[src/rtl/alu_multicycle.sv]
// alu_multicycle -- WIDTH-generic multi-cycle ALU (AND/OR/ADD/SUB/SLT).
// Operands are consumed SLICE bits per clock, least significant slice first,
// with the slice carry registered between cycles. Result and flags are
// published together once the last slice completes and held until the
// consumer takes them.
//
// Ports:
//   clk, rst             rising-edge clock, synchronous active-high reset
//   in_valid / in_ready  operand handshake (in_ready high only while idle)
//   op[2:0]              {sub,s1,s2}: 000 AND, 001 OR, 01x ADD, 110 SUB, 111 SLT
//   a, b, cin            operands and carry-in (effective c0 = cin | op[2])
//   out_valid/out_ready  result handshake
//   f                    result
//   cout, zero, set, ovf registered flags
module alu_multicycle #(
  parameter int WIDTH = 32,
  parameter int SLICE = 8
) (
  input  logic             clk,
  input  logic             rst,
  input  logic             in_valid,
  output logic             in_ready,
  input  logic [2:0]       op,
  input  logic [WIDTH-1:0] a,
  input  logic [WIDTH-1:0] b,
  input  logic             cin,
  output logic             out_valid,
  input  logic             out_ready,
  output logic [WIDTH-1:0] f,
  output logic             cout,
  output logic             zero,
  output logic             set,
  output logic             ovf
);

  localparam int NSLICE = WIDTH / SLICE;
  localparam int IDX_W  = (NSLICE > 1) ? $clog2(NSLICE) : 1;

  typedef enum logic [1:0] {S_IDLE, S_BUSY, S_DONE} state_t;

  state_t             r_state;
  state_t             w_next;

  logic [WIDTH-1:0]   r_a;
  logic [WIDTH-1:0]   r_b;
  logic [WIDTH-1:0]   r_acc;
  logic [2:0]         r_op;
  logic               r_carry;
  logic [IDX_W-1:0]   r_idx;
  logic [WIDTH-1:0]   r_f;
  logic               r_cout;
  logic               r_zero;
  logic               r_set;
  logic               r_ovf;

  logic               w_accept;
  logic               w_last;
  logic               w_arith;
  logic               w_is_slt;
  logic [SLICE-1:0]   w_a_sl;
  logic [SLICE-1:0]   w_b_raw;
  logic [SLICE-1:0]   w_b_sl;
  logic [SLICE-1:0]   w_logic;
  logic [SLICE:0]     w_sum;
  logic [SLICE-1:0]   w_res;
  logic               w_c_msb;
  logic               w_v;
  logic               w_set;
  logic [WIDTH-1:0]   w_full;
  logic [WIDTH-1:0]   w_final;

  // ---------------- control FSM ----------------
  always_ff @(posedge clk) begin
    if (rst) r_state <= S_IDLE;
    else     r_state <= w_next;
  end

  always_comb begin
    w_next    = r_state;
    in_ready  = 1'b0;
    out_valid = 1'b0;
    unique case (r_state)
      S_IDLE: begin
        in_ready = 1'b1;
        if (in_valid) w_next = S_BUSY;
      end
      S_BUSY: begin
        if (w_last) w_next = S_DONE;
      end
      S_DONE: begin
        out_valid = 1'b1;
        if (out_ready) w_next = S_IDLE;
      end
      default: w_next = S_IDLE;
    endcase
  end

  assign w_accept = (r_state == S_IDLE) && in_valid;
  assign w_last   = (r_state == S_BUSY) && (r_idx == IDX_W'(NSLICE - 1));

  // ---------------- slice datapath ----------------
  // The operand registers shift right one slice per cycle, so the active
  // slice is always the low SLICE bits; no variable indexing is needed.
  assign w_arith  = r_op[1];
  assign w_is_slt = (r_op == 3'b111);
  assign w_a_sl   = r_a[SLICE-1:0];
  assign w_b_raw  = r_b[SLICE-1:0];
  // Inversion of b only matters to the adder; logic ops use b as given.
  assign w_b_sl   = w_b_raw ^ {SLICE{r_op[2]}};
  assign w_logic  = r_op[0] ? (w_a_sl | w_b_raw) : (w_a_sl & w_b_raw);
  assign w_sum    = {1'b0, w_a_sl} + {1'b0, w_b_sl} + {{SLICE{1'b0}}, r_carry};
  assign w_res    = w_arith ? w_sum[SLICE-1:0] : w_logic;

  // Carry into the slice MSB recovered from the sum bit; on the last slice
  // this is the carry into bit WIDTH-1.
  assign w_c_msb  = w_a_sl[SLICE-1] ^ w_b_sl[SLICE-1] ^ w_sum[SLICE-1];
  assign w_v      = w_c_msb ^ w_sum[SLICE];
  assign w_set    = w_sum[SLICE-1] ^ w_v;

  // Accumulator fills from the top; after NSLICE shifts slice 0 sits at bit 0.
  assign w_full   = (r_acc >> SLICE) | (WIDTH'(w_res) << (WIDTH - SLICE));
  assign w_final  = w_is_slt ? WIDTH'(w_set) : w_full;

  // Working operands and accumulator: no reset, they are only observed
  // through r_f after a complete operation.
  always_ff @(posedge clk) begin
    if (w_accept) begin
      r_a <= a;
      r_b <= b;
      r_op <= op;
    end else if (r_state == S_BUSY) begin
      r_a   <= r_a >> SLICE;
      r_b   <= r_b >> SLICE;
      r_acc <= w_full;
    end
  end

  // Slice counter, carry chain and published result/flags.
  always_ff @(posedge clk) begin
    if (rst) begin
      r_idx   <= '0;
      r_carry <= 1'b0;
      r_f     <= '0;
      r_cout  <= 1'b0;
      r_zero  <= 1'b0;
      r_set   <= 1'b0;
      r_ovf   <= 1'b0;
    end else if (w_accept) begin
      r_idx   <= '0;
      r_carry <= cin | op[2];
    end else if (r_state == S_BUSY) begin
      r_idx   <= r_idx + IDX_W'(1);
      r_carry <= w_sum[SLICE];
      if (w_last) begin
        r_f    <= w_final;
        r_cout <= w_arith & w_sum[SLICE];
        r_ovf  <= w_arith & w_v;
        r_set  <= w_set;
        r_zero <= (w_final == '0);
      end
    end
  end

  assign f    = r_f;
  assign cout = r_cout;
  assign zero = r_zero;
  assign set  = r_set;
  assign ovf  = r_ovf;

endmodule

[config.mk]
export PLATFORM = ihp-sg13g2
export DESIGN_NAME = alu_multicycle
export DESIGN_NICKNAME = d
export VERILOG_FILES = /design/src/rtl/alu_multicycle.sv
export SDC_FILE = /design/constraint.sdc
export NUM_CORES = 1
export LEC_CHECK = 0
export BUFFER_PORTS_ARGS = -buffer_cell sg13g2_buf_2
export CORE_MARGIN = 24
export CORE_UTILIZATION = 45
export CTS_CLUSTER_DIAMETER = 150
export DETAILED_ROUTE_END_ITERATION = 10
export GPL_ROUTABILITY_DRIVEN = 0
export HOLD_SLACK_MARGIN = 0.06
export PLACE_DENSITY = 0.7
export SLEW_MARGIN = 20
export SYNTH_ARGS = -nofsm -noshare
export SYNTH_HDL_FRONTEND = slang
export SYNTH_SLANG_ARGS = --single-unit
[constraint.sdc]
create_clock -name clk -period 1.8 [get_ports clk]
set_input_delay 0.09 -clock clk [delete_from_list [all_inputs] [get_ports clk]]
set_output_delay 0.09 -clock clk [all_outputs]
set_load 0.005 [all_outputs]
=== Word level (Yosys, flattened, before mapping) ===
Index checks and enable logic that the tools add are counted.

* Register bits after elaboration: 140
* Bits of input ports: 72
* Output and inout bits: 38
* Logic and storage cells: 58

* $add $sub $neg: 3
* Eq/ne operators: 7
* Muxes and demuxes: 15
* Bitwise operators: 12
* Reduce and logical (&&, ||, !) cells: 9

{| class="wikitable"
|+ Operator list
! cell !! number
|-
| two-way mux 32 bit || 5
|-
| zero test 32 bit || 1
|-
| OR 24 x 32 -> 32 bit || 1
|-
| two-way mux 8 bit || 2
|-
| adder 8 x 8 -> 9 bit || 1
|-
| adder 9 x 1 -> 9 bit || 1
|-
| AND 8 bit || 1
|-
| OR 8 bit || 1
|-
| bitwise XOR 8 bit || 1
|-
| two-way mux 2 bit || 3
|-
| != test 2 bit (second input constant) || 3
|-
| case mux 2 bit (3 select lines) || 1
|-
| AND reduction 3 bit || 2
|-
| == test 2 bit (second input constant) || 2
|-
| two-way mux 1 bit || 4
|-
| bitwise XOR 1 bit || 4
|-
| == test 3 bit (second input constant) || 1
|-
| adder 2 x 1 -> 2 bit (second input constant) || 1
|-
| AND 1 bit || 2
|-
| == test 2 x 1 -> 1 bit (second input constant) || 1
|-
| logical AND 1 bit || 2
|-
| zero test 2 bit || 1
|-
| AND reduction 2 bit || 1
|-
| nonzero test 2 bit || 1
|-
| other kinds (3) || 3
|}

=== Depth between registers and ports, before layout ===
Gate-level depths: netlist of run 1.

* Depth in word-level cells: 8
* Mapped depth: 13
* Depth with buffers taken out: 11

=== Least setup slack after synthesis of run 1 ===
OpenSTA, ideal clock, no wires.

* Path type: register to register
* From: reg r_op[2]
* To: reg r_zero (netlist: zero)
* Setup time: 127 ps
* Data arrival time: 1755 ps
* Required time: 1673 ps
* Slack: -82 ps
* Cell stages (with the launch flop): 13
* Path buffers: 2
* Period minus slack after synthesis: 1882 ps
* Cell sequence: dfrbpq_1 > buf_16 > xor2_1 > nand3_1 > nor2b_1 > a221oi_1 > a22oi_1 > nand2_1 > buf_4 > mux2_1 > a221oi_1 > o21ai_1 > o21ai_1

* Cells in the longest elaborated chain, start to end: 8
* Elaborated cells between the ends (all ways): 12
* Those cells by class: add/sub (2); eq/ne (1); mux (2); bitwise (6); reduce/logical (1)

{| class="wikitable"
|+ RTL lines
! element !! line !! RTL
|-
| start, declared || 47 || <nowiki>logic [2:0] r_op;</nowiki>
|-
| start signal, assigned || 130 || <nowiki>r_op <= op;</nowiki>
|-
| bitwise XOR 8 bit || 109 || <nowiki>assign w_b_sl = w_b_raw ^ {SLICE{r_op[2]}};</nowiki>
|-
| adder 8 x 8 -> 9 bit || 111 || <nowiki>assign w_sum = {1'b0, w_a_sl} + {1'b0, w_b_sl} + {{SLICE{1'b0}}, r_carry};</nowiki>
|-
| adder 9 x 1 -> 9 bit || 111 ||
|-
| bitwise XOR 1 bit || 116 || <nowiki>assign w_c_msb = w_a_sl[SLICE-1] ^ w_b_sl[SLICE-1] ^ w_sum[SLICE-1];</nowiki>
|-
| bitwise XOR 1 bit || 117 || <nowiki>assign w_v = w_c_msb ^ w_sum[SLICE];</nowiki>
|-
| bitwise XOR 1 bit || 118 || <nowiki>assign w_set = w_sum[SLICE-1] ^ w_v;</nowiki>
|-
| two-way mux 32 bit (*) || 122 || <nowiki>assign w_final = w_is_slt ? WIDTH'(w_set) : w_full;</nowiki>
|-
| zero test 32 bit (*) || 159 || <nowiki>r_zero <= (w_final == '0);</nowiki>
|-
| end signal, assigned || 159 ||
|-
| end, declared || 52 || <nowiki>logic r_zero;</nowiki>
|}

Every way passes the cells marked *; elsewhere a longest branch is shown, timed or not.
A chain may end at the register's enable or synchronous reset.

=== Worst setup path in the final report of run 1 ===
* From: reg r_a[0]
* To: reg r_acc[30]

* Cells in the longest elaborated chain, start to end: 4

{| class="wikitable"
|+ RTL lines
! element !! line !! RTL
|-
| start, declared || 44 || <nowiki>logic [WIDTH-1:0] r_a;</nowiki>
|-
| start signal, assigned || 132 || <nowiki>r_a <= r_a >> SLICE;</nowiki>
|-
| adder 8 x 8 -> 9 bit || 111 ||
|-
| adder 9 x 1 -> 9 bit || 111 ||
|-
| two-way mux 8 bit || 112 || <nowiki>assign w_res = w_arith ? w_sum[SLICE-1:0] : w_logic;</nowiki>
|-
| OR 24 x 32 -> 32 bit || 121 || <nowiki>assign w_full = (r_acc >> SLICE) | (WIDTH'(w_res) << (WIDTH - SLICE));</nowiki>
|-
| end signal, assigned || 134 || <nowiki>r_acc <= w_full;</nowiki>
|-
| end, declared || 46 || <nowiki>logic [WIDTH-1:0] r_acc;</nowiki>
|}

No other way between the ends.

==> results of run 1 <==
## cell type report
type,instances,area share
multi-input cells,597,0.312
repair buffers,362,0.199
tie cells,132,0.0517
inverters,17,0.00519
clock buffers,50,0.0816
clock inverters,4,0.00117
flip-flops and latches,132,0.350
## metal layers
layer | vias up | part of all wire
Metal4 | 0 | 0.042
Metal5 | - | 0
Metal2 | 3354 | 0.55
Metal3 | 222 | 0.41
Metal1 | 3774 | -
## how the worst max path moves through the flow
| stage | to | cells after the start |
|---|---|---|
| after floorplan | zero$_SDFFE_PP0P_ | 12 |
| after global placement | zero$_SDFFE_PP0P_ | 13 |
| after detailed placement | zero$_SDFFE_PP0P_ | 11 |
| after CTS | f[30]$_SDFFE_PP0P_ | 12 |
| after global routing | f[30]$_SDFFE_PP0P_ | 12 |
| final | r_acc[30]$_DFFE_PP_ | 14 |
## logic make-up (layout without fill, tap and decap cells)
logic type | Yosys count | after routing | synth area share
mux | 27 | 27 | 0.0380
compound gates | 196 | 196 | 0.155
simple gates | 357 | 357 | 0.228
flops | 132 | 132 | 0.502
buf+inv | 92 | 433 | 0.0576
other cells | 1 | 132 | 0.000563
xor+xnor | 17 | 17 | 0.0191
## flip-flops by register name, summed over array words and instances, names as in the netlist
name and count:
r_idx 2, r_state 2, cout 1, zero 1
r_acc 24, r_carry 1, f 32, set 1
r_op 3, r_b 32, r_a 32, ovf 1
## what timing repair did
action,CTS,global route
hold endpoints to repair,81,0
pin swaps,19,29
gates resized for setup,18,20
gates cloned,0,0
hold buffers,75,0
setup buffers,13,9
endpoints found under the setup margin,10,16
## worst register-to-register path: stages (launching register included)
cell and delay [ns]:
dfrbpq_2 0.20, nor2b_2 0.14, a21oi_2 0.10, a22oi_1 0.18
o21ai_1 0.11, a221oi_1 0.22, buf_2 0.14, a221oi_1 0.07
buf_2 0.11, buf_2 0.08, buf_8 0.07, xnor2_1 0.09
o21ai_1 0.10, a21oi_1 0.08, mux2_1 0.12
## where the power goes
| group | total, mW | switching, mW | internal (mW) |
|---|---|---|---|
| Sequential | 4.91 | 0.315 | 4.60 |
| Combinational | 1.90 | 0.930 | 0.970 |
| Clock | 3.73 | 1.08 | 2.64 |
## cells in the mapped netlist, drive strengths merged (14+ instances only)
cell type,n
a21oi,50
o21ai,62
inv,17
nor2,38
dfrbpq,132
nor3,14
mux2,27
and2,15
buf,75
a221oi,14
nand2,186
a22oi,62
nand3,43
## metrics by stage
| step | setup slack, ns | cells | utilization | TNS (ns) | hold slack [ns] |
|---|---|---|---|---|---|
| 6_report | -0.134 | 1294 | 0.659 | -0.890 | 0.126 |
| 2_1_floorplan | -0.0313 | 953 | - | -0.0548 | 0.186 |
| 5_1_grt | -0.314 | 1294 | 0.659 | -2.81 | 0.131 |
| 3_5_place_dp | -0.175 | 1151 | 0.550 | -0.707 | 0.236 |
| 3_3_place_gp | -0.136 | 1151 | 0.550 | -0.400 | 0.235 |
| 4_1_cts | -0.0730 | 1292 | 0.655 | -0.258 | 0.0935 |
==> impl_metrics.yaml, run 1 <==
synthesis:
  yosysWarningCount: 1
  yosys.area.top_type: "dfrbpq_1"
  synth_cell_type_count: 33
  synth_seq_cells: 132
  syn-instance-count: 822
  synth.avg_cell_area_um2: 15.7
  yosys-top-cells-area: "dfrbpq_1 (50%), nand2_1 (10%), a22oi_1 (5.2%)"
  synth_top_area_frac: 0.502
  synth_seq_area_share: 0.502
  netlist_area_um2: 12900
  synthFlopType: "dfrbpq_1"
power_and_ir_drop:
  power_mw: 10.5
  powerDensity_nw_per_um2: 569
  power.leakage_nw: 750
  peakVddDrop_mv: 8.35
clocking:
  cts_buffer_depth: 3
  cts_sinks: 132
  cts_tree: "built"
  insertion_delay_ns: 0.37
  cts.clk_slew.worst_paths_ns: 0.03
  root_buffer: "buf_8"
  htree_levels: 5
  cts_buffers: 49
detailed_routing:
  wl_metal2_mm: 17.4
  drt-initial-drc-count: 499
  vias_per_cell: 5.68
  route.detailed.drc: 0
  drt-total-wl_mm: 31.9
  wl_metal3_mm: 13.2
  ant_nets: 0
  via_count: 7350
  wl_per_cell_um: 24.7
  drt_pre_antenna_iters: 5
  wl_metal4_mm: 1.34
layout:
  fillers: 1327
  fin_nets: 1363
  final_common_cell: "nand2_1"
  regArea_um2: 6480
  post-route-cell-area_um2: 18500
  antenna_cells: 0
  mostFrequentLayoutCells: "nand2_1 (183), buf_1 (147), tiehi (132), buf_2 (132), dfrbpq_1 (125)"
  area_delta_synth_final_pct: 43.8
  drive_gt1_frac: 0.172
  multi_input_area_um2: 5780
timing:
  setup_viol: 11
  layout_setup_ws_ns: -0.134
  finalCritPeriodShare: 1.07
  max_freq_ghz: 0.517
  fin_skew_ns: 0.0104
  max_slew.worst_pin.slew_ns: 0.232
  hold_viol: 0
  slew_headroom: 0.908
  rsz0062_at_grt: "yes"
  slew_violations: 0
  drv_fanout: 1
  min_period_ns: 1.93
setup_path:
  crit_top_cell: "buf_2"
  cp.buffers_inverters: 4
  crit_start: "r_a[0]$_DFFE_PP_"
  critPathTopFamily: "compound AO/OA/AOI/OAI gates"
  reg2reg_depth: 14
  crit_path_max_incr_delay_ns: 0.22
  cp_max_fo: 5
  r2r_end: "r_acc[30]$_DFFE_PP_"
  required_ns: 2.05
  crit_path_end_kind: "flop"
  r2r_start: "r_a[0]$_DFFE_PP_"
  worstPathCellList: "nor2b_2 -> a21oi_2 -> a22oi_1 -> o21ai_1 -> a221oi_1 -> buf_2 -> a221oi_1 -> buf_2 -> buf_2 -> buf_8 -> xnor2_1 -> o21ai_1 -> a21oi_1 -> mux2_1"
  startpoint_type: "flop"
  r2r_setup_slack_ns: -0.13
  critPathKind: "flop to flop"
  worstPathArrival_ns: 2.19
  crit_path_top_delay_cell: "a221oi_1"
floorplan:
  initial_core_util: 0.459
  core_area_um2: 28100
  dieArea_um2: 47200
  dieHeight_um: 217
  n_tap_cell: 0
  rows: 44
  ios: 110
  die_w_um: 217
grt:
  use_metal2: 0.239
  grt_pass1_wl_mm: 50.3
  grt_max_degree: 17
  grtUsagemetal4: 0.00287
  overflow: 0
  grt_use_total: 0.0909
  metal3_usage: 0.134
  busiest_layer: "Metal2"
  antenna_found_initial: 0
  grt_pass1_vias: 7490
worst_hold_path:
  whs_path_depth: 4
  hold_end: "r_state[1]$_SDFFE_PP0P_"
  hold_path.startpoint: "rst"
  hold_class: "input port to flop"
placement:
  port_buffers: 109
  post_dp_cell_area_um2: 15500
  hpwl_mm: 21.9
flow_run:
  max_cap_violations: 0
outcome:
  violations: "max-fanout violations, negative setup slack"
  status: "finished, violations left"
No activity file was read; power rests on OpenSTA's default activity.
==> run 2, diff against run 1 <==
SKIP_CTS_REPAIR_TIMING = 1   (was default)
==> run 2 against run 1 <==
  * The run still ends with max-fanout violations, negative setup slack unresolved
  * Worst setup slack got worse by 0.053 ns
  * Combinational power fell by 4%
  * Non-clock buffer count fell by 12
  * Global-route usage fell by 1.0 points
  * Worst hold slack improved by 0.12 ns
  * First-iteration DRC count fell by 12%
  * Clock power barely moved
  * Critical endpoint is now zero$_SDFFE_PP0P_
  * Largest cell class unchanged
==> impl_metrics.yaml, run 2 (synthesis results as in run 1) <==
setup_path:
  worstPathArrival_ns: 2.22
  crit_start: "r_a[0]$_DFFE_PP_"
  cp_max_fo: 4
  r2r_start: "r_a[0]$_DFFE_PP_"
  critPathKind: "flop to flop"
  crit_path_end_kind: "flop"
  required_ns: 2.04
  startpoint_type: "flop"
power_and_ir_drop:
  p_seq_frac: 0.469
  swShare: 0.220
  peakVddDrop_mv: 11.3
  intPower_mw: 8.16
  power_mw: 10.5
  clock_power_share: 0.356
  power_switching_mw: 2.30
  powerDensity_nw_per_um2: 570
  p_comb_frac: 0.175
  power.leakage_nw: 758
timing:
  slew_headroom: 0.902
  hold_viol: 0
  max_freq_ghz: 0.503
  drv_fanout: 1
  finalCritPeriodShare: 1.10
  slew_violations: 0
  fin_skew_ns: 0.00635
  final.setup.tns_ns: -0.889
  layout_setup_ws_ns: -0.187
  setup_viol: 8
  min_period_ns: 1.99
  max_slew.worst_pin.slew_ns: 0.246
  rsz0062_at_grt: "yes"
worst_hold_path:
  hold_class: "input port to flop"
  hold_path.startpoint: "rst"
detailed_routing:
  vias_per_cell: 5.56
  ant_nets: 0
  drt_pre_antenna_iters: 4
  drt-total-wl_mm: 31.4
  via_count: 7132
  drt-initial-drc-count: 439
  route.detailed.drc: 0
  wl_per_cell_um: 24.5
placement:
  post_dp_cell_area_um2: 15500
  port_buffers: 109
  hpwl_mm: 21.9
grt:
  antenna_found_initial: 0
  grt_pass1_vias: 7020
  overflow: 0
  grt_pass1_wl_mm: 45.0
  grt_use_total: 0.0806
  grt_max_degree: 17
outcome:
  status: "finished, violations left"
  violations: "max-fanout violations, negative setup slack"
layout:
  mostFrequentLayoutCells: "nand2_1 (185), buf_1 (142), tiehi (132)"
  final_common_cell: "nand2_1"
  fillers: 1342
  antenna_cells: 0
  post-route-cell-area_um2: 18400
  drive_gt1_frac: 0.167
  fin_nets: 1351
  utilization: 0.653
  area_delta_synth_final_pct: 42.4
clocking:
  cts_tree: "built"
  insertion_delay_ns: 0.37
  cts.clk_slew.worst_paths_ns: 0.02
  htree_levels: 5
  cts_buffer_depth: 3
  cts_sinks: 132
  root_buffer: "buf_8"
  cts_buffers: 49
flow_run:
  max_cap_violations: 0
floorplan:
  die_w_um: 217
  n_tap_cell: 0
  dieArea_um2: 47200
  rows: 44
  initial_core_util: 0.459
  ios: 110
  core_area_um2: 28100
  dieHeight_um: 217
## run 2: path summary, 6_finish.rpt
check / slack (ns) / cells past startpoint / to
setup / recovery: -0.19 / 13 / zero$_SDFFE_PP0P_
hold / removal: 0.25 / 3 / f[12]$_SDFFE_PP0P_
setup reg to reg: -0.19 / 13 / zero$_SDFFE_PP0P_
hold reg to reg: 0.29 / 2 / r_b[20]$_DFFE_PP_
## run 2: power groups by stage
stage                     registers (mW)  logic, mW  clock network [mW]
after CTS                           4.90       1.57                3.75
final                               4.91       1.83                3.72
after floorplan                     4.76       1.16                   0
after global placement              4.91       1.53                   0
after global routing                4.96       2.03                3.89
after detailed placement            4.93       1.55                   0
## run 2: layout make-up
type | count | area (um2) | share of cell area
Multi-Input combinational cell | 597 | 5770 | 0.314
Clock buffer | 50 | 1510 | 0.0823
Sequential cell | 132 | 6480 | 0.353
Tie cell | 132 | 958 | 0.0522
Clock inverter | 4 | 21.8 | 0.00119
Timing Repair Buffer | 350 | 3530 | 0.192
Inverter | 17 | 96.2 | 0.00524
## run 2: through the flow
step | std cells | setup WS, ns | hold slack [ns]
2_1_floorplan | 953 | -0.0313 | 0.186
3_3_place_gp | 1151 | -0.136 | 0.235
3_5_place_dp | 1151 | -0.175 | 0.236
4_1_cts | 1205 | -0.219 | -0.159
5_1_grt | 1282 | -0.337 | 0.219
6_report | 1282 | -0.187 | 0.248
## run 2: metal layers
| metal | track usage | routed length, um | vias to the layer above |
|---|---|---|---|
| Metal2 | 0.201 | 17100 | 3205 |
| Metal3 | 0.128 | 13100 | 174 |
| Metal1 | - | - | 3746 |
| Metal5 | 0 | 24 | - |
| Metal4 | 0.00148 | 1200 | 7 |
## run 2: worst max-delay path, stage by stage (launching register included)
cell and delay [ns]:
dfrbpq_2 0.20, buf_1 0.08, and3_1 0.14, a21oi_2 0.05, a22oi_1 0.16, o21ai_1 0.12, a221oi_1 0.21, buf_2 0.14
a22oi_1 0.10, nand2_2 0.10, mux2_1 0.18, a221oi_1 0.20, o21ai_1 0.11, o21ai_1 0.08
==> run 3, diff against run 2 <==
CORE_ASPECT_RATIO = 0.9   (was default)
==> run 3 against run 2 <==
  * The run still ends with max-fanout violations, negative setup slack unresolved
  * Clock power is essentially flat
  * Critical path depth is the same
  * Via count grew 1.0%
  * Design area shrank 0.12%
  * Core utilization grew 1.1 points
  * Largest power group unchanged
  * Routed wire length grew 0.69%
  * Final cell count grew 0.23%
  * Maximum frequency grew 2.9%
  * Worst setup slack gained 0.056 ns
  * Combinational power is essentially flat
==> impl_metrics.yaml, run 3 (synthesis results as in run 1) <==
outcome:
  status: "finished, violations left"
  violations: "max-fanout violations, negative setup slack"
detailed_routing:
  drt-initial-drc-count: 371
  route.detailed.drc: 0
  wl_per_cell_um: 24.6
  wl_metal3_mm: 13.4
  wl_metal2_mm: 17.1
  via_count: 7205
  wl_metal4_mm: 1.12
  ant_nets: 0
  vias_per_cell: 5.61
  drt-total-wl_mm: 31.6
  drt_pre_antenna_iters: 6
power_and_ir_drop:
  clock_power_share: 0.357
  swShare: 0.222
  power.leakage_nw: 722
  intPower_mw: 8.15
  p_comb_frac: 0.176
  peakVddDrop_mv: 12.1
  p_seq_frac: 0.467
  power_mw: 10.5
  power_switching_mw: 2.32
  powerDensity_nw_per_um2: 571
timing:
  max_freq_ghz: 0.518
  finalCritPeriodShare: 1.07
  slew_headroom: 0.903
  min_period_ns: 1.93
  slew_violations: 0
  drv_fanout: 1
  final.setup.tns_ns: -0.832
  setup_viol: 9
  layout_setup_ws_ns: -0.131
  rsz0062_at_grt: "yes"
  hold_slack_ns: 0.266
  hold_viol: 0
  max_slew.worst_pin.slew_ns: 0.243
  fin_skew_ns: 0.0168
clocking:
  cts_tree: "built"
  insertion_delay_ns: 0.38
  cts.clk_slew.worst_paths_ns: 0.03
  root_buffer: "buf_8"
  cts_buffers: 49
  htree_levels: 5
  cts_sinks: 132
  cts_buffer_depth: 3
setup_path:
  required_ns: 2.05
  startpoint_type: "flop"
  critPathKind: "flop to flop"
  cp_max_fo: 6
  crit_path_end_kind: "flop"
  worstPathArrival_ns: 2.18
layout:
  area_delta_synth_final_pct: 42.3
  mostFrequentLayoutCells: "nand2_1 (185), buf_1 (147), tiehi (132)"
  regArea_um2: 6470
  fin_nets: 1354
  stdcell_count: 1285
  antenna_cells: 0
  multi_input_area_um2: 5710
  drive_gt1_frac: 0.156
  utilization: 0.664
  post-route-cell-area_um2: 18300
  final_common_cell: "nand2_1"
  fillers: 1323
grt:
  grt_pass1_vias: 6922
  grt_pass1_wl_mm: 44.8
  overflow: 0
  grt_max_degree: 17
  antenna_found_initial: 0
  grt_use_total: 0.0819
placement:
  dp.cells: 1150
  post_dp_cell_area_um2: 15500
  place_ws_ns: -0.265
  port_buffers: 109
  hpwl_mm: 22.5
floorplan:
  n_tap_cell: 0
  rows: 41
  initial_core_util: 0.467
  die_w_um: 226
  dieHeight_um: 209
  ios: 110
  dieArea_um2: 47200
  core_area_um2: 27600
worst_hold_path:
  hold_class: "input port to flop"
flow_run:
  max_cap_violations: 0
-- run 3: area by class of cell --
type                    count  share of cell area
multi-input cells         597               0.311
inverters                  17             0.00544
tie cells                 132              0.0522
repair buffers            353               0.194
clock buffers              50              0.0824
clock inverters             4             0.00119
flip-flops and latches    132               0.353
-- run 3: metal layers --
| layer | vias up | share of wire | global-route usage |
|---|---|---|---|
| Metal5 | - | 0 | 0 |
| Metal4 | 0 | 0.035 | 0 |
| Metal3 | 166 | 0.42 | 0.134 |
| Metal2 | 3290 | 0.54 | 0.202 |
| Metal1 | 3749 | - | - |
-- run 3: worst paths after layout --
check / from / end / slack (ns) / cells after the start
worst min register to register: r_b[14]$_DFFE_PP_ / r_b[14]$_DFFE_PP_ / 0.29 / 2
worst min-delay path: a[29] / r_a[29]$_SDFFCE_PN0P_ / 0.27 / 4
worst max-delay path: r_op[2]$_DFFE_PP_ / zero$_SDFFE_PP0P_ / -0.13 / 13
worst max register to register: r_op[2]$_DFFE_PP_ / zero$_SDFFE_PP0P_ / -0.13 / 13
-- run 3: power groups by stage --
| stage | sequential [mW] | clock [mW] | combinational (mW) |
|---|---|---|---|
| after floorplan | 4.76 | 0 | 1.16 |
| after global placement | 4.90 | 0 | 1.58 |
| after detailed placement | 4.91 | 0 | 1.61 |
| after CTS | 4.88 | 3.76 | 1.62 |
| after global routing | 4.94 | 3.92 | 2.03 |
| final | 4.89 | 3.74 | 1.84 |
-- run 3: critical path, cell delays in order, from the launching register on --
cell,delay [ns]
dfrbpq_2,0.22
xor2_1,0.12
buf_2,0.11
buf_2,0.09
and2_1,0.08
a21o_1,0.11
or4_1,0.20
and3_1,0.10
a22oi_1,0.11
nand2_2,0.13
mux2_1,0.16
a221oi_1,0.22
o21ai_1,0.09
o21ai_1,0.08
